--- src/rtl/arb_mux_2to1_80bit_ctrl.sv ---
// Round-robin controller for an external 2:1 data mux plus a single-entry
// output register with a valid/ready handshake and per-source saturating
// transfer counters.
module arb_mux_2to1_80bit_ctrl #(
    parameter int unsigned WIDTH     = 80,
    parameter int unsigned CNT_WIDTH = 16
) (
    input  logic                 Clock,
    input  logic                 Reset,
    input  logic                 In0Valid,
    input  logic                 In1Valid,
    output logic                 In0Ready,
    output logic                 In1Ready,
    output logic                 Select,
    input  logic [WIDTH-1:0]     MuxOut,
    output logic [WIDTH-1:0]     Out,
    output logic                 OutValid,
    input  logic                 OutReady,
    output logic [CNT_WIDTH-1:0] Xfer0Count,
    output logic [CNT_WIDTH-1:0] Xfer1Count
);

    typedef enum logic {
        ST_EMPTY = 1'b0,
        ST_FULL  = 1'b1
    } state_t;

    state_t               r_state;
    state_t               w_state_nxt;
    logic                 r_last_grant;
    logic [WIDTH-1:0]     r_out;
    logic [CNT_WIDTH-1:0] r_cnt0;
    logic [CNT_WIDTH-1:0] r_cnt1;

    logic                 w_room;
    logic                 w_grant;
    logic                 w_accept;

    // Output-register state: fill on accept, drain when consumed without refill
    always_ff @(posedge Clock or posedge Reset) begin
        if (Reset) begin
            r_state <= ST_EMPTY;
        end else begin
            r_state <= w_state_nxt;
        end
    end

    // Grant, handshake and next-state decode
    always_comb begin
        w_room      = 1'b0;
        w_grant     = r_last_grant;
        w_accept    = 1'b0;
        w_state_nxt = r_state;

        w_room = (r_state == ST_EMPTY) | OutReady;

        if (In0Valid && In1Valid) begin
            w_grant = ~r_last_grant;
        end else if (In1Valid) begin
            w_grant = 1'b1;
        end else if (In0Valid) begin
            w_grant = 1'b0;
        end else begin
            w_grant = r_last_grant;
        end

        // Reset gates acceptance so sources never see Ready while held in reset
        w_accept = (In0Valid | In1Valid) & w_room & ~Reset;

        if (w_accept) begin
            w_state_nxt = ST_FULL;
        end else if ((r_state == ST_FULL) && OutReady) begin
            w_state_nxt = ST_EMPTY;
        end
    end

    // Data capture and round-robin pointer, both only move on an accepted transfer
    always_ff @(posedge Clock or posedge Reset) begin
        if (Reset) begin
            r_out        <= '0;
            r_last_grant <= 1'b1;
        end else if (w_accept) begin
            r_out        <= MuxOut;
            r_last_grant <= w_grant;
        end
    end

    // Per-source transfer counters, holding once all ones
    always_ff @(posedge Clock or posedge Reset) begin
        if (Reset) begin
            r_cnt0 <= '0;
            r_cnt1 <= '0;
        end else if (w_accept) begin
            if (!w_grant && (r_cnt0 != '1)) begin
                r_cnt0 <= r_cnt0 + CNT_WIDTH'(1);
            end
            if (w_grant && (r_cnt1 != '1)) begin
                r_cnt1 <= r_cnt1 + CNT_WIDTH'(1);
            end
        end
    end

    assign Select     = w_grant;
    assign In0Ready   = w_accept & ~w_grant;
    assign In1Ready   = w_accept & w_grant;
    assign Out        = r_out;
    assign OutValid   = (r_state == ST_FULL);
    assign Xfer0Count = r_cnt0;
    assign Xfer1Count = r_cnt1;

endmodule

--- config.mk ---
export PLATFORM = ihp-sg13g2
export DESIGN_NAME = arb_mux_2to1_80bit_ctrl
export DESIGN_NICKNAME = d
export VERILOG_FILES = /design/src/rtl/arb_mux_2to1_80bit_ctrl.sv
export SDC_FILE = /design/constraint.sdc
export NUM_CORES = 1
export LEC_CHECK = 0
export BUFFER_PORTS_ARGS = -buffer_cell sg13g2_buf_2
export CORE_MARGIN = 24
export CORE_UTILIZATION = 35
export CTS_CLUSTER_DIAMETER = 50
export CTS_CLUSTER_SIZE = 5
export DETAILED_ROUTE_END_ITERATION = 10
export PLACE_DENSITY = 0.73
export SYNTH_ARGS = -nofsm -noshare
export SYNTH_HDL_FRONTEND = slang
export SYNTH_SLANG_ARGS = --single-unit
export TNS_END_PERCENT = 100
--- constraint.sdc ---
create_clock -name Clock -period 2.4 [get_ports Clock]
set_clock_uncertainty 0.1 [all_clocks]
set_input_delay 0.12 -clock Clock [delete_from_list [all_inputs] [get_ports Clock]]
set_output_delay 0.12 -clock Clock [all_outputs]
set_load 0.005 [all_outputs]
--- ihp-sg13g2_excerpts/config.mk ---
# From ihp-sg13g2/config.mk (excerpt)
# A value set with ?= is a default, which the design's own settings replace.
export DONT_USE_CELLS += \
sg13g2_lgcp_1 \
sg13g2_sighold \
sg13g2_slgcp_1 \
sg13g2_dfrbp_2
export MIN_ROUTING_LAYER    ?= Metal2
export MAX_ROUTING_LAYER    ?= Metal5
--- ihp-sg13g2_excerpts/tech.lef ---
# From ihp-sg13g2/lef/sg13g2_tech.lef (excerpt)
LAYER Metal2
  TYPE ROUTING ;
  DIRECTION VERTICAL ;
  PITCH 0.48 ;
  WIDTH 0.20 ;
END Metal2
LAYER Metal3
  TYPE ROUTING ;
  DIRECTION HORIZONTAL ;
  PITCH 0.42 ;
  WIDTH 0.20 ;
END Metal3
LAYER Metal4
  TYPE ROUTING ;
  DIRECTION VERTICAL ;
  PITCH 0.48 ;
  WIDTH 0.20 ;
END Metal4
LAYER Metal5
  TYPE ROUTING ;
  DIRECTION HORIZONTAL ;
  PITCH 0.42 ;
  WIDTH 0.20 ;
END Metal5
# From ihp-sg13g2/lef/sg13g2_stdcell.lef (excerpt)
SITE CoreSite
  CLASS CORE ;
  SIZE 0.48 BY 3.78 ;
END CoreSite
--- ihp-sg13g2_excerpts/setRC.tcl ---
# From ihp-sg13g2/setRC.tcl (excerpt)
# kohm/um and pF/um, for estimates until the routed wires are extracted.
set_layer_rc -layer Metal2 -resistance 2.53519E-03 -capacitance 1.69121E-04
set_layer_rc -layer Metal3 -resistance 1.54329E-03 -capacitance 1.82832E-04
set_layer_rc -layer Metal4 -resistance 6.31424E-04 -capacitance 1.66454E-04
set_layer_rc -layer Metal5 -resistance 6.84051E-04 -capacitance 8.57431E-05
set_wire_rc -signal -resistance 2.07259E-03 -capacitance 1.73072E-04
set_wire_rc -clock -resistance 2.48603E-03 -capacitance 1.44812E-04
--- ihp-sg13g2_excerpts/cells.lib ---
/* Excerpt of the cell library that the flow read, with its values unchanged. It holds, for a
   selection of cell families, the type with the most instances after synthesis of the first run. It
   also covers part of the worst setup path after synthesis of the first run. Some of that path's
   arcs have their delay table, in full. Where several tables fit an arc's edges, the slowest sets
   its delay; tables that set no delay on this path are left out. Further tables are examples, with
   their first few index points only. Everything else is left out. */
/* ihp-sg13g2/lib/sg13g2_stdcell_typ_1p20V_25C.lib */
library (sg13g2_stdcell_typ_1p20V_25C) {
  delay_model : table_lookup;
  capacitive_load_unit (1,pf);
  leakage_power_unit : "1pW";
  time_unit : "1ns";
  voltage_unit : "1V";
  nom_temperature : 25;
  nom_voltage : 1.2;
  operating_conditions (sg13g2_stdcell_typ_1p20V_25C) {
    process : 1;
    temperature : 25;
    voltage : 1.2;
  }
  power_lut_template (POWER_7x7ds1) {
    variable_1 : input_transition_time;
    variable_2 : total_output_net_capacitance;
  }
  lu_table_template (TIMING_DELAY_7x7ds1) {
    variable_1 : input_net_transition;
    variable_2 : total_output_net_capacitance;
  }
  power_lut_template (passive_POWER_7x1ds1) {
    variable_1 : input_transition_time;
  }
  cell (sg13g2_buf_2) {
    area : 9.072;
    cell_leakage_power : 181.545;
    pin (X) {
      direction : "output";
      function : "A";
    }
    pin (A) {
      direction : "input";
      capacitance : 0.00261926;
      rise_capacitance : 0.002663;
      fall_capacitance : 0.00257552;
    }
  }
  cell (sg13g2_dfrbpq_1) {
    area : 48.9888;
    cell_leakage_power : 510.516;
    pin (Q) {
      direction : "output";
      function : "IQ";
      timing () {
        related_pin : "CLK";
        timing_sense : non_unate;
        timing_type : rising_edge;
        cell_rise (TIMING_DELAY_7x7ds1) {
          index_1 ("0.0186, 0.0966, 0.174, 0.3294, 0.6408, 1.263, 2.5074");
          index_2 ("0.001, 0.0234, 0.039, 0.0648, 0.108, 0.18, 0.3");
          values ( \
            "0.156312, 0.221556, 0.264872, 0.336742, 0.456284, 0.655461, 0.98727", \
            "0.193883, 0.259702, 0.303134, 0.374646, 0.494267, 0.693571, 1.02603", \
            "0.219552, 0.28525, 0.328671, 0.400172, 0.519756, 0.718981, 1.05283", \
            "0.258003, 0.323679, 0.367198, 0.438686, 0.558207, 0.75734, 1.0894", \
            "0.313349, 0.378983, 0.422406, 0.494019, 0.613563, 0.812697, 1.14462", \
            "0.389671, 0.455303, 0.498808, 0.570266, 0.689911, 0.889149, 1.22102", \
            "0.492522, 0.55849, 0.601935, 0.673454, 0.793027, 0.992345, 1.32417" \
          );
        }
      }
    }
    pin (CLK) {
      direction : "input";
      capacitance : 0.00276968;
      rise_capacitance : 0.00296935;
      fall_capacitance : 0.00253673;
      internal_power () {
        rise_power (passive_POWER_7x1ds1) {
          index_1 ("0.0186, 0.0966, 0.174");
          values ( \
            "0.0110468, 0.0106605, 0.0106869" \
          );
        }
      }
    }
    pin (D) {
      direction : "input";
      capacitance : 0.00141962;
      rise_capacitance : 0.00140953;
      fall_capacitance : 0.00142972;
    }
    pin (RESET_B) {
      direction : "input";
      capacitance : 0.00508666;
      rise_capacitance : 0.00509659;
      fall_capacitance : 0.00507838;
    }
    ff (IQ,IQN) {
      clear : "RESET_B'";
      clocked_on : "CLK";
      next_state : "D";
    }
  }
  cell (sg13g2_inv_1) {
    area : 5.4432;
    cell_leakage_power : 63.0032;
    pin (Y) {
      direction : "output";
      function : "!(A)";
    }
    pin (A) {
      direction : "input";
      capacitance : 0.00286745;
      rise_capacitance : 0.0029192;
      fall_capacitance : 0.00281571;
    }
  }
  cell (sg13g2_mux2_1) {
    area : 18.144;
    cell_leakage_power : 246.339;
    pin (X) {
      direction : "output";
      function : "(!S*A0)+(S*A1)";
      timing () {
        related_pin : "S";
        timing_sense : negative_unate;
        timing_type : combinational;
        when : "(A0 * !A1)";
        cell_fall (TIMING_DELAY_7x7ds1) {
          index_1 ("0.0186, 0.0966, 0.174, 0.3294, 0.6408, 1.263, 2.5074");
          index_2 ("0.001, 0.0234, 0.039, 0.0648, 0.108, 0.18, 0.3");
          values ( \
            "0.138607, 0.204684, 0.240811, 0.299048, 0.395457, 0.555442, 0.821987", \
            "0.171992, 0.237997, 0.274246, 0.332492, 0.428918, 0.58914, 0.855724", \
            "0.193266, 0.259153, 0.295551, 0.353757, 0.450214, 0.610351, 0.876965", \
            "0.223782, 0.289763, 0.326061, 0.384371, 0.480781, 0.640974, 0.90745", \
            "0.268417, 0.334422, 0.370815, 0.429111, 0.525507, 0.685743, 0.952196", \
            "0.330238, 0.396961, 0.433315, 0.491585, 0.588106, 0.748273, 1.01484", \
            "0.412935, 0.481315, 0.517845, 0.576458, 0.672935, 0.833431, 1.0999" \
          );
        }
      }
      internal_power () {
        related_pin : "S";
        rise_power (POWER_7x7ds1) {
          index_1 ("0.0186, 0.0966");
          index_2 ("0.001, 0.0234, 0.039");
          values ( \
            "0.00907677, 0.00945737, 0.00948487", \
            "0.00898543, 0.00934673, 0.00940513" \
          );
        }
      }
    }
    pin (A0) {
      direction : "input";
      capacitance : 0.00278055;
      rise_capacitance : 0.00282301;
      fall_capacitance : 0.00273808;
    }
    pin (A1) {
      direction : "input";
      capacitance : 0.00288461;
      rise_capacitance : 0.0029269;
      fall_capacitance : 0.00284232;
    }
    pin (S) {
      direction : "input";
      capacitance : 0.00505031;
      rise_capacitance : 0.00509659;
      fall_capacitance : 0.00500403;
    }
  }
  cell (sg13g2_nand2_1) {
    area : 7.2576;
    cell_leakage_power : 81.2456;
    pin (Y) {
      direction : "output";
      function : "!(A*B)";
    }
    pin (A) {
      direction : "input";
      capacitance : 0.00288593;
      rise_capacitance : 0.00292764;
      fall_capacitance : 0.00284422;
    }
    pin (B) {
      direction : "input";
      capacitance : 0.00297812;
      rise_capacitance : 0.00309603;
      fall_capacitance : 0.0028602;
    }
  }
  cell (sg13g2_nor4_1) {
    area : 10.8864;
    pin (Y) {
      direction : "output";
      function : "!(A+B+C+D)";
      timing () {
        related_pin : "D";
        timing_sense : negative_unate;
        timing_type : combinational;
        cell_rise (TIMING_DELAY_7x7ds1) {
          index_1 ("0.0186, 0.0966, 0.174, 0.3294, 0.6408, 1.263, 2.5074");
          index_2 ("0.001, 0.0234, 0.039, 0.0648, 0.108, 0.18, 0.3");
          values ( \
            "0.0712824, 0.340684, 0.524092, 0.827121, 1.33399, 2.17858, 3.58569", \
            "0.0957404, 0.36616, 0.550425, 0.854404, 1.36177, 2.2068, 3.61504", \
            "0.114737, 0.393262, 0.577371, 0.881373, 1.38924, 2.23396, 3.64324", \
            "0.142229, 0.450934, 0.636209, 0.939482, 1.44672, 2.29249, 3.70033", \
            "0.181979, 0.553765, 0.752806, 1.06226, 1.56895, 2.41377, 3.82111", \
            "0.239627, 0.705366, 0.941185, 1.28362, 1.81035, 2.65385, 4.05714", \
            "0.326447, 0.919395, 1.21411, 1.62979, 2.23262, 3.13332, 4.55137" \
          );
        }
      }
    }
    pin (A) {
      direction : "input";
      capacitance : 0.00298675;
      rise_capacitance : 0.0029524;
      fall_capacitance : 0.00302109;
    }
    pin (B) {
      direction : "input";
      capacitance : 0.003003;
      rise_capacitance : 0.00299387;
      fall_capacitance : 0.00301212;
    }
    pin (C) {
      direction : "input";
      capacitance : 0.00297233;
      rise_capacitance : 0.00298617;
      fall_capacitance : 0.00295848;
    }
    pin (D) {
      direction : "input";
      capacitance : 0.00283259;
      rise_capacitance : 0.00292446;
      fall_capacitance : 0.00274073;
    }
  }
}
## Word-level counts from Yosys, hierarchy flattened

Cells that the tools add are included.

- Input port bits: 85
- Logic and storage cells: 32
- Output and inout bits: 116
- Flip-flop bits (word level): 114

- $add $sub $neg: 2
- Muxes and demuxes: 5
- Reductions and logical operators: 8
- Bitwise operators: 10
- Eq/ne operators: 2

Operators with widths:

| cell | number |
|---|---|
| 16-bit by 1-bit adder with 16-bit output, second input constant | 2 |
| 16-bit inequality test, second input constant | 2 |
| 1-bit two-way mux | 5 |
| 1-bit bitwise AND | 4 |
| 1-bit logical AND | 4 |
| 1-bit NOT | 4 |
| 2-bit AND reduction | 2 |
| 1-bit bitwise OR | 2 |
| 2-bit nonzero test | 1 |
| 1-bit zero test | 1 |

## Depth between registers and ports, before layout

Gate-level depths: netlist of the first run.

- Depth in word-level cells: 6
- Gate-level depth with buffers: 5
- Depth with buffers taken out: 5

## Least setup slack after synthesis of the first run

No wires, ideal clock.

- Path type: register to register
- Start point: register r_cnt1[2] (netlist: Xfer1Count[2])
- End point: register r_cnt1[12] (netlist: Xfer1Count[12])
- Buffers on the path: 0
- Data required time: 2.178 ns
- Arrival: 1.006 ns
- Path slack: 1.172 ns
- Setup time: 0.122 ns
- Stages on the path, launching flop included: 5
- Period minus slack after synthesis: 1.228 ns
- Cell sequence: dfrbpq_1 -> and4_2 -> nand4_1 -> nor4_1 -> mux2_1

- Cells in the longest elaborated chain, start to end: 3
- Elaborated cells between the ends (all ways): 4
- Those cells by class: 1 x add/sub; 1 x eq/ne; 2 x reduce/logical

RTL lines:

| item | line | source |
|---|---|---|
| from (decl) | 33 | `logic [CNT_WIDTH-1:0] r_cnt1;` |
| from (signal assigned) | 98 | `r_cnt1 <= r_cnt1 + CNT_WIDTH'(1);` |
| branches (longest 3 deep; another with 16-bit by 1-bit adder with 16-bit output) | - |  |

Several ways; the timed one is not identified.
A chain may end at the register's enable or synchronous reset.

## Final worst setup path of the first run

- Start point: register r_state (netlist: OutValid)
- End point: register r_out[51] (netlist: Out[51])

- Cells in the longest elaborated chain, start to end: 4

RTL lines:

| item | line | source |
|---|---|---|
| from (decl) | 28 | `state_t r_state;` |
| from (signal assigned) | 44 | `r_state <= w_state_nxt;` |
| 1-bit NOT | 55 | `w_room = (r_state == ST_EMPTY) \| OutReady;` |
| 1-bit bitwise OR | 55 |  |
| 1-bit bitwise AND (2 in series) | 68 | `w_accept = (In0Valid \| In1Valid) & w_room & ~Reset;` |
| to (signal assigned) | 83 | `r_out <= MuxOut;` |
| to (decl) | 31 | `logic [WIDTH-1:0] r_out;` |

No other way between the ends.

## Use of the excerpt's cells after synthesis of the first run

Instances and area:

| library cell | number | area (sq um) |
|---|---|---|
| dfrbpq_1 | 114 | 5584.7 |
| mux2_1 | 96 | 1741.8 |
| nand2_1 | 18 | 130.6 |
| inv_1 | 15 | 81.6 |
| buf_2 | 11 | 99.8 |
| nor4_1 | 5 | 54.4 |
| other types (23) | 94 | 996.1 |
| all cells | 353 | 8689.1 |

## Cell delays on the worst setup path before layout of the first run

No wires, ideal clock.

- Path type: register to register
- Launch clock arrival: 0.0000 ns

Arcs:

| library cell | arc | edge in and out | input transition (ns) | fanout | output load (pF) | arc delay (ns) |
|---|---|---|---|---|---|---|
| dfrbpq_1 | CLK->Q | rise->rise | 0.0000 | 6 | 0.0196 | 0.2013 |
| and4_2 | C->X | rise->rise | 0.0884 | 4 | 0.0119 | 0.2138 |
| nand4_1 | D->Y | rise->fall | 0.0597 | 6 | 0.0167 | 0.2224 |
| nor4_1 | D->Y | fall->rise | 0.2175 | 1 | 0.0051 | 0.1749 |
| mux2_1 | S->X | rise->fall | 0.1710 | 1 | 0.0014 | 0.1937 |

- Arrival: 1.0061 ns
- Data required time: 2.1780 ns
- Path slack: 1.1719 ns

==> metrics.md, run 1 <==
| Metric | Value |
|---|---|
| Die area | 42300 sq um |
| Worst r2r path cells | 5 |
| Sequential-to-total area share from yosys stat | 64.3% |
| Final #Nets | 799 |
| Tmin final | 1680 ps |
| Pin count of the biggest net entering global routing | 17 |
| Vias/cell | 5.68 |
| Slew @ Worst Pin | 583 ps |
| Die W | 206 um |
| DRT iter0 DRCs | 181 |
| MaxCap Viol Count | 0 |
| Worst Setup SP | OutValid$_DFFE_PP0P_ |
| Overflow left after global routing | 0 |
| Vias after detailed routing | 4122 |
| Cell area after synthesis | 8690 sq um |
| Fmax | 597 MHz |
| Clock root buffer | buf_8 |
| Netlist cell types | 29 |
| #FFs+latches synth | 114 |
| Dominant synthesized flop cell | dfrbpq_1 |
| WP buf/inv | 2 |
| Layout overhead on the synthesized area | 57.1% |
| Reg2reg setup slack | 720 ps |
| Port Buffers | 200 |
| CP Launch Type | flop |
| GPL Wtd Cong | 0.606 |
| Clk Latency, worst-skew pair | 370 ps |
| Multi-input logic area | 2910 sq um |
| H-tree depth | 5 |
| Critical Path Sink | Out[51]$_DFFE_PP0P_ |
| WL per Instance | 35.2 um |
| Worst path top cell family by delay | simple AND/OR/NAND/NOR gates |
| CTS tree | built |
| Share of cells above drive strength 1 | 35.3% |
| WP data required | 2530 ps |
| Setup CP Type | flop to flop |
| Starting density of the core | 35.6% |
| CP max stage delay | 480 ps |
| Register area | 5580 sq um |
| Tcrit/Tclk final | 69.8% |
| Max-fanout violation count | 1 |
| Synth warnings | 1 |
| Worst path depth | 5 |
| Setup violators final | 0 |
| Crit. End Element | flop |
| DRT Wirelength | 25500 um |
| Slew Viols, Final | 0 |
| Reg2Reg Capture Point | Out[51]$_DFFE_PP0P_ |
| Unrepaired setup endpoints after global routing | false |
| Number of global-route vias before repair | 4520 |
| Min-delay worst type | input port to flop |
| Post-DRT Antenna Nets | 0 |
| Core area | 24400 sq um |
| Cell count after synthesis | 353 |
| Slew margin rel. | 76.8% |
| Peak VDD IR | 3.78 mV |
| CP Max Fanout | 8 |
| PwrDens | 492 nW/um^2 |
| Setup_tns | 0 ps |
| Initial antenna violation count | 0 |
| Number of fill cells | 1193 |
| Post-synthesis area per instance | 24.6 sq um |
| Reg-to-reg startpoint | OutValid$_DFFE_PP0P_ |
| Mapped Nets | 438 |
| Arrival @ worst endpoint | 1810 ps |
| Total CTS buffers | 49 |
| Slowest CP cell | nor3_1 |
| Ant. Diodes | 0 |
| I/O Pins | 201 |
| GRT Util Overall | 8.08% |
| Final core utilization | 55.9% |
| Tap Cells | 0 |
| Final Hold Fails | 0 |
| Die H | 206 um |
| Residual DRC | 0 |
| Failing checks | fanout limit |
| Pleak | 815 nW |
| Deepest clock path buffer count | 3 |
| Pre-antenna DRT Iters | 4 |
| Critical path cell sequence | nor2b_2 -> nor3_1 -> buf_8 -> buf_1 -> mux2_1 |
| DP Wirelength | 17100 um |
| Status | finished, violations left |
| Total Power | 6.72 mW |
| Sink Count | 114 |
| Count of cells resized by post-cts repair | 0 |
| Clock-pin slew on the worst setup and hold paths | 30 ps |
| First-pass GRT wire length | 37300 um |
| Row cnt | 41 |
| Post-CTS Setup Inserts | 0 |
## layout make-up
| type | count | area share (%) |
|---|---|---|
| clock inverter | 14 | 0.558 |
| timing repair buffer | 323 | 25.6 |
| multi-input combinational | 211 | 21.3 |
| sequential | 114 | 40.9 |
| clock buffer | 49 | 11.0 |
| inverter | 15 | 0.598 |
## metrics by stage
step,instance area (sq um),setup WS (ps),hold slack [ps],instances
finish,13600,724,63.5,726
global route,13600,476,79.1,726
CTS,13600,589,56.8,726
detailed placement,10700,607,192,580
global placement,10700,755,183,580
floorplan,8690,16.8,101,353
## routing by layer
layer / routed length (um) / GRT usage (%)
Metal2: 14700 / 21.4
Metal4: 552 / 0.429
Metal5: 0 / 0
Metal3: 10300 / 11.6
## cell usage after synthesis, types with 2 or more instances
cell | instances | area share (%)
mux2_1 | 96 | 20
nand3_1 | 9 | 0.94
and4_1 | 3 | 0.50
nand4_1 | 14 | 1.8
buf_2 | 11 | 1.1
a21oi_1 | 9 | 0.94
dfrbpq_1 | 114 | 64
and3_1 | 6 | 0.88
nor2_1 | 6 | 0.50
inv_1 | 15 | 0.94
nor4_1 | 5 | 0.63
o21ai_1 | 8 | 0.84
xnor2_1 | 5 | 0.84
nor3_1 | 7 | 0.73
nand2_1 | 18 | 1.5
nor4_2 | 2 | 0.50
nand2b_1 | 5 | 0.52
and2_1 | 8 | 0.84
buf_1 | 2 | 0.17
## repair_timing
item                                    CTS  global route
endpoints found under the setup margin    0             0
endpoints found under the hold margin    85             0
hold buffers                             83             0
## tightest hold or removal path, delay by kind of cell
family,cells,cell delay (ps)
AO/OA/AOI/OAI,1,50
buffers and inverters,2,100
AND/OR/NAND/NOR,2,190
## registers in the layout (all words and copies together) (netlist names)
signal / flops
Xfer1Count: 16
OutValid: 1
Xfer0Count: 16
r_last_grant: 1
Out: 80
## power breakdown
| part | internal (mW) | switching (mW) |
|---|---|---|
| combinational | 0.473 | 0.320 |
| clock | 1.99 | 0.789 |
| sequential | 2.97 | 0.174 |
| total | 5.43 | 1.28 |
## how the worst min path moves through the flow
stage / start / to / slack, ps / cells after the start
final: In1Valid / Xfer1Count[4]$_DFFE_PP0P_ / 60 / 5
after global routing: In1Valid / Xfer1Count[4]$_DFFE_PP0P_ / 80 / 5
after CTS: In1Valid / Xfer0Count[2]$_DFFE_PP0P_ / 60 / 5
after detailed placement: Xfer0Count[9]$_DFFE_PP0P_ / Xfer0Count[9]$_DFFE_PP0P_ / 190 / 1
after global placement: Xfer0Count[9]$_DFFE_PP0P_ / Xfer0Count[9]$_DFFE_PP0P_ / 180 / 1
after floorplan: Reset / OutValid$_DFFE_PP0P_ / 100 / 1
## placed cells by master, fill, tap and decap left out, types with 6 or more instances in the layout
master / synthesis / final
buf_2: 11 / 200
dfrbpq_1: 114 / 114
mux2_1: 96 / 96
dlygate4sd3_1: 0 / 83
buf_1: 2 / 38
buf_8: 0 / 35
inv_1: 15 / 29
nand2_1: 18 / 18
buf_16: 0 / 16
nand4_1: 14 / 14
a21oi_1: 9 / 9
nand3_1: 9 / 9
and2_1: 8 / 8
o21ai_1: 8 / 8
nor3_1: 7 / 7
and3_1: 6 / 6
nor2_1: 6 / 6
## cell families after synthesis
family	after synthesis	synth area share, %
AO/OA/AOI/OAI	19	2.05
XOR/XNOR	6	1.00
buffers and inverters	28	2.26
flip-flops	114	64.3
multiplexers	97	20.3
AND/OR/NAND/NOR	89	10.1
(Power assumes the default switching activity.)
==> run 2: changes to the inputs <==
- clock period: 2.4 -> 1.35 ns (I/O delays scaled with it)
==> run 2 against run 1 <==
Net effect: the run still ends with fanout limit unresolved; clock power up 78%; worst hold slack gained 16 ps; global-route usage fell by 0.43 points; register-to-register slack got worse by 710 ps; critical path depth stayed put; first-iteration DRC count increased by 6.6%; die area stayed put; sequential power rose by 76%; non-clock buffer count rose by 32; final area up 3.5%; via count up 2.5%; final cell count grew 4.4%; largest cell class unchanged; largest power group unchanged.
==> metrics.md, run 2 (synthesized netlist as in run 1, its figures left out) <==
| Metric | Value |
|---|---|
| Failing checks | fanout limit |
| Tcrit/Tclk final | 98.7% (+29 points) |
| Commonest non-fill, non-tap cell in the layout | buf_2 |
| Pleak | 790 nW (-3.0%) |
| Residual DRC | 0 (unchanged) |
| Commonest non-fill, non-tap cells in the layout | buf_2 (208), dfrbpq_1 (113), mux2_1 (96) |
| H-tree depth | 5 (unchanged) |
| DRT Wirelength | 24500 um (-4.1%) |
| Final Hold Fails | 0 (unchanged) |
| Tap Cells | 0 (unchanged) |
| Slew Viols, Final | 0 (unchanged) |
| Post-DRT Antenna Nets | 0 (unchanged) |
| Worst Hold Slack | 79.3 ps (+15.8 ps) |
| Setup violators final | 0 (unchanged) |
| Min-delay worst type | input port to flop |
| Row cnt | 41 (unchanged) |
| GRT Util Overall | 7.65% (-0.43 points) |
| WP buf/inv | 2 (unchanged) |
| Wire length on Metal4 | 433 um (-22%) |
| CP Launch Type | flop |
| Deepest clock path buffer count | 3 (unchanged) |
| Share of cells above drive strength 1 | 37.2% (+1.9 points) |
| Die H | 206 um (unchanged) |
| Reg2Reg Capture Point | Out[45]$_DFFE_PP0P_ |
| Unrepaired setup endpoints after global routing | true |
| GPL Wtd Cong | 0.596 (-1.7%) |
| Hold Path Depth | 5 (unchanged) |
| Slowest CP cell | dlygate4sd3_1 |
| Clock root buffer | buf_8 |
| PwrDens | 852 nW/um^2 (+73%) |
| Core area | 24400 sq um (unchanged) |
| Reg-to-reg startpoint | OutValid$_DFFE_PP0P_ |
| Slew margin rel. | 90.0% (+13 points) |
| Clock-pin slew on the worst setup and hold paths | 20 ps (about the same) |
| Die W | 206 um (unchanged) |
| Final core utilization | 57.9% (+2.0 points) |
| CP Max Fanout | 5 (-3) |
| Vias/cell | 5.58 (-1.8%) |
| Worst Hold Endpoint | Out[32]$_DFFE_PP0P_ |
| Fmax | 751 MHz (+26%) |
| Final #Nets | 831 (+4.0%) |
| WP data required | 1490 ps (-1040 ps) |
| Overflow left after global routing | 0 (unchanged) |
| First-pass GRT wire length | 35600 um (-4.5%) |
| Number of global-route vias before repair | 4541 (+0.46%) |
| Pin count of the biggest net entering global routing | 17 (unchanged) |
| Tmin final | 1330 ps (-344 ps) |
| Setup CP Type | flop to flop |
| DRT iter0 DRCs | 193 (+6.6%) |
| Starting density of the core | 35.6% (unchanged) |
| CP max stage delay | 370 ps (-110 ps) |
| Worst path top cell family by delay | buffers and inverters |
| MaxCap Viol Count | 0 (unchanged) |
| Slew @ Worst Pin | 251 ps (-332 ps) |
| Vias after detailed routing | 4227 (+2.5%) |
| Crit. End Element | flop |
| Worst r2r path cells | 5 (unchanged) |
| CTS tree | built |
| Clk Latency, worst-skew pair | 370 ps (about the same) |
| Critical path cell sequence | nor2b_2 -> buf_1 -> nor3_2 -> mux2_1 -> dlygate4sd3_1 |
| Initial antenna violation count | 0 (unchanged) |
| Reg2reg setup slack | 20 ps (-710 ps) |
| Layout overhead on the synthesized area | 62.6% |
| Die area | 42300 sq um (unchanged) |
| I/O Pins | 201 (unchanged) |
| DP Wirelength | 16500 um (-3.4%) |
| Total CTS buffers | 49 (unchanged) |
| Min-delay src | Reset |
| Port Buffers | 200 (unchanged) |
| Metal2 wire length | 13900 um (-5.6%) |
| Ant. Diodes | 0 (unchanged) |
| Max reg flops | 80 (unchanged) |
| Sink Count | 114 (unchanged) |
| Setup_tns | 0 ps (unchanged) |
| Max-fanout violation count | 1 (unchanged) |
| WL per Instance | 32.3 um (-8.2%) |
| Status | finished, violations left |
| Total Power | 12.0 mW (+79%) |
| Peak VDD IR | 7.59 mV (+100%) |
| Pre-antenna DRT Iters | 4 (unchanged) |
| Arrival @ worst endpoint | 1470 ps (-340 ps) |
| Metal3 wire len | 10200 um (-1.1%) |
[run 2: cell types whose count changed in the layout (fill, tap and decap cells not counted), sizes merged]
cell,previous run,this run
buf,289,315
dlygate4sd3,83,89
[run 2: layout make-up]
cell class / instances / area (sq um)
fill: 1186 / 10300
timing repair buffer: 355 / 3930
clock buffer: 49 / 1500
sequential: 114 / 5590
clock inverter: 14 / 76.2
inverter: 15 / 88.9
multi-input combinational: 211 / 2950
[run 2: where the power goes]
part / total, mW / internal (mW) / switching (mW)
combinational: 1.57 / 0.927 / 0.643
clock: 4.95 / 3.54 / 1.41
sequential: 5.52 / 5.28 / 0.236
total: 12.0 / 9.74 / 2.29
[run 2: worst reg2reg max path, stage delays in order (launching register included)]
cell and delay (ps):
dfrbpq_2 180, nor2b_2 110, buf_1 90, nor3_2 160, mux2_1 200, dlygate4sd3_1 370
[run 2: how the worst max path moves through the flow]
stage	start	end	slack, ps	cells past startpoint
finish	OutValid$_DFFE_PP0P_	Out[45]$_DFFE_PP0P_	20	5
global route	OutValid$_DFFE_PP0P_	Out[45]$_DFFE_PP0P_	-20	5
CTS	OutValid$_DFFE_PP0P_	In1Ready	-0.6	6
detailed placement	OutValid$_DFFE_PP0P_	Out[34]$_DFFE_PP0P_	80	6
global placement	Xfer1Count[3]$_DFFE_PP0P_	Xfer1Count[12]$_DFFE_PP0P_	120	5
floorplan	Xfer1Count[2]$_DFFE_PP0P_	Xfer1Count[12]$_DFFE_PP0P_	120	4
[run 2: stage by stage]
| step | setup WS, ps | instances | instance area, sq um |
|---|---|---|---|
| after floorplan | 122 | 353 | 8690 |
| after global placement | 124 | 601 | 11000 |
| after detailed placement | 75.5 | 601 | 11000 |
| after CTS | -0.556 | 754 | 14100 |
| after global routing | -20.2 | 758 | 14100 |
| final | 18.1 | 758 | 14100 |
[run 2: timing repair]
action	CTS	global route
pin swaps	1	3
endpoints found under the hold margin	89	0
endpoints found under the setup margin	2	35
setup buffers	1	5
hold buffers	89	0
resized for setup	3	7
[run 2: per-layer routing]
layer	GRT usage [%]	part of all wire, %	vias up
Metal1	-	-	2162
Metal2	19.9	57	1997
Metal4	0	1.8	0
Metal3	11.6	42	68
Metal5	0	0	-
==> run 3: changes to the inputs <==
- ABC_AREA: unset -> 1
- SLEW_MARGIN: unset -> 20
==> run 3 against run 2 <==
Net effect: the flow finishes with violations (fanout limit, setup timing); critical path depth up 6; final area up 1.2%; power down 0.95%; routed wire length up 3.3%; non-clock buffer count up 18; sequential power down 2%; worst hold slack worse by 55 ps; synthesized cell count up 5.4%; count of clock-buffer cells in the layout unchanged; utilization up 0.71 points; critical endpoint is now Xfer0Count[11]$_DFFE_PP0P_; global-route usage up 0.26 points; fmax down 15%.
==> metrics.md, run 3 <==
| Metric | Value |
|---|---|
| Status | finished, violations left |
| Failing checks | fanout limit, setup timing |
| Area share of the largest cell type after synthesis | 64.1% (-0.15 points) |
| Critical path cell sequence | nand2_2 -> nor3_2 -> nand4_1 -> nor3_2 -> nand4_1 -> nor2b_2 -> nand3_1 -> nand2_2 -> buf_8 -> nand2_2 -> nand2_1 |
| Share of cells above drive strength 1 | 41.9% (+4.7 points) |
| Slowest CP cell | dfrbpq_2 |
| Dominant synthesized flop cell | dfrbpq_1 |
| Commonest cells post-synth | dfrbpq_1 (114), mux2_1 (80), nand2_1 (24), nand2_2 (24), nand3_1 (21) |
| Post-synth top area cell | dfrbpq_1 |
| Vias/cell | 5.43 (-2.6%) |
| Number of global-route vias before repair | 4706 (+3.6%) |
| Pleak | 787 nW (-0.49%) |
| CP max stage delay | 190 ps (-180 ps) |
| WL per Instance | 31.8 um (-1.4%) |
| Final #Nets | 867 (+4.3%) |
| WP data required | 1490 ps (about the same) |
| Clock-pin slew on the worst setup and hold paths | 20 ps (about the same) |
| Arrival @ worst endpoint | 1700 ps (+230 ps) |
| CTS tree | built |
| Tcrit/Tclk final | 115% (+17 points) |
| Final Hold Fails | 0 (unchanged) |
| Slew @ Worst Pin | 254 ps (+2.92 ps) |
| Residual DRC | 0 (unchanged) |
| Core area | 24400 sq um (unchanged) |
| Row cnt | 41 (unchanged) |
| Total CTS buffers | 49 (unchanged) |
| Slew margin rel. | 89.9% (-0.12 points) |
| Ant. Diodes | 0 (unchanged) |
| DRT iter0 DRCs | 238 (+23%) |
| Starting density of the core | 35.7% (+0.082 points) |
| Initial antenna violation count | 0 (unchanged) |
| Post-DRT Antenna Nets | 0 (unchanged) |
| Clk Latency, worst-skew pair | 360 ps (about the same) |
| Fmax | 641 MHz (-15%) |
| Largest cells by area after synthesis | dfrbpq_1 (64%), mux2_1 (17%), nand2_2 (3.0%), nand3_1 (2.2%), o21ai_1 (2.1%) |
| Setup violators final | 32 (+32) |
| Min-delay worst type | input port to asynchronous set/reset pin |
| Slew Viols, Final | 0 (unchanged) |
| Top-count cell post-synth | dfrbpq_1 |
| Layout overhead on the synthesized area | 64.2% |
| Peak VDD IR | 11.7 mV (+55%) |
| Overflow left after global routing | 0 (unchanged) |
| Pin count of the biggest net entering global routing | 17 (unchanged) |
| Placed cell areas | 11100 sq um (+0.79%) |
| Crit. End Element | flop |
| Most frequent CP cell | nand2_2 |
| Port Buffers | 200 (unchanged) |
| GPL Wtd Cong | 0.589 (-1.2%) |
| Setup CP Type | flop to flop |
| CP Max Fanout | 6 (+1) |
| Setup WS post-layout | -209 ps (-227 ps) |
| Cell count after synthesis | 372 (+5.4%) |
| Synth warnings | 1 (unchanged) |
| Clock root buffer | buf_8 |
| Tap Cells | 0 (unchanged) |
| Cell area after synthesis | 8710 sq um (+0.23%) |
| Die W | 206 um (about the same) |
| Vias after detailed routing | 4313 (+2.0%) |
| Design area | 14300 sq um (+1.2%) |
| Die H | 206 um (about the same) |
| H-tree depth | 5 (unchanged) |
| MaxCap Viol Count | 0 (unchanged) |
| First-pass GRT wire length | 36900 um (+3.5%) |
| WP buf/inv | 1 (-1) |
| Deepest clock path buffer count | 3 (unchanged) |
| PwrDens | 834 nW/um^2 (-2.1%) |
| Commonest non-fill, non-tap cell in the layout | buf_2 |
| Sink Count | 114 (unchanged) |
| Die area | 42300 sq um (+0.18%) |
| DP Wirelength | 17300 um (+4.8%) |
| Post-synthesis area per instance | 23.4 sq um (-4.9%) |
| Mapped Nets | 457 (+4.3%) |
| Setup_tns | -5380 ps (-5380 ps) |
| I/O Pins | 201 (unchanged) |
| Max reg flops | 80 (unchanged) |
| Total Power | 11.9 mW (-0.95%) |
| Commonest non-fill, non-tap cells in the layout | buf_2 (206), dfrbpq_1 (109), dlygate4sd3_1 (83) |
| Unrepaired setup endpoints after global routing | true |
| CP Launch Type | flop |
| Netlist cell types | 22 (-24%) |
| Pre-antenna DRT Iters | 4 (unchanged) |
| GRT Util Overall | 7.91% (+0.26 points) |
| Tmin final | 1560 ps (+227 ps) |
| Max-fanout violation count | 1 (unchanged) |
| Sequential-to-total area share from yosys stat | 64.1% (-0.15 points) |
| Worst path top cell family by delay | simple AND/OR/NAND/NOR gates |
| #FFs+latches synth | 114 (unchanged) |
| DRT Wirelength | 25300 um (+3.3%) |
-- run 3: cell families after synthesis --
family                    Yosys count  share of synthesized area, %
xor gates and xnor gates           16                          2.67
DFF                               114                          64.1
muxes                              80                          16.7
buffers and inverters              32                          2.60
AOI/OAI and AO/OA                  29                          3.06
and+or+nand+nor                   101                          10.9
-- run 3: repair_timing --
item | 4_1_cts | 5_1_grt
cloned | 0 | 0
setup endpoints to repair | 33 | 34
setup buffers | 14 | 5
endpoints found under the hold margin | 81 | 1
hold buffers | 82 | 1
pin swaps | 7 | 10
gates resized for setup | 20 | 15
-- run 3: through the flow --
| step | cells | utilization [%] | setup WS, ps | hold slack (ps) |
|---|---|---|---|---|
| after floorplan | 372 | - | -367 | 98.8 |
| after global placement | 633 | 45.4 | -112 | 161 |
| after detailed placement | 633 | 45.4 | -212 | 162 |
| after CTS | 791 | 58.1 | -159 | 9.45 |
| after global routing | 794 | 58.6 | -323 | 15.7 |
| final | 794 | 58.6 | -209 | 24.5 |
-- run 3: cell type report --
cell class | count | area, sq um
clock buffer | 49 | 1500
sequential | 114 | 5590
clock inverter | 14 | 76.2
timing repair buffer | 373 | 4010
inverter | 18 | 118
multi-input combinational | 226 | 3000
fill | 1169 | 10100
-- run 3: path summary, 6_finish.rpt --
| check | startpoint | to | slack, ps | depth (start not counted) |
|---|---|---|---|---|
| max | Xfer0Count[1]$_DFFE_PP0P_ | Xfer0Count[11]$_DFFE_PP0P_ | -210 | 11 |
| min | Reset | Out[36]$_DFFE_PP0P_ | 20 | 3 |
| max reg2reg | Xfer0Count[1]$_DFFE_PP0P_ | Xfer0Count[11]$_DFFE_PP0P_ | -210 | 11 |
| min reg2reg | Xfer1Count[12]$_DFFE_PP0P_ | Xfer1Count[12]$_DFFE_PP0P_ | 200 | 2 |
| max in group asynchronous | Reset | Out[27]$_DFFE_PP0P_ | 210 | 6 |
| min in group Clock | In0Valid | Xfer1Count[13]$_DFFE_PP0P_ | 100 | 6 |
-- run 3: metal layers --
metal / routed length, um / GRT usage [%] / vias to the layer above
Metal1: - / - / 2193
Metal2: 15100 / 22.0 / 2041
Metal3: 9670 / 10.9 / 79
Metal4: 505 / 0 / 0
Metal5: 0 / 0 / -
-- run 3: where the power goes --
| group | internal (mW) | total, mW | switching (mW) |
|---|---|---|---|
| registers | 5.20 | 5.40 | 0.193 |
| logic | 0.913 | 1.58 | 0.669 |
| clock network | 3.54 | 4.94 | 1.41 |
-- run 3: worst min-delay path: stages --
cell   delay, ps
buf_2         80
inv_8         40
buf_1        160
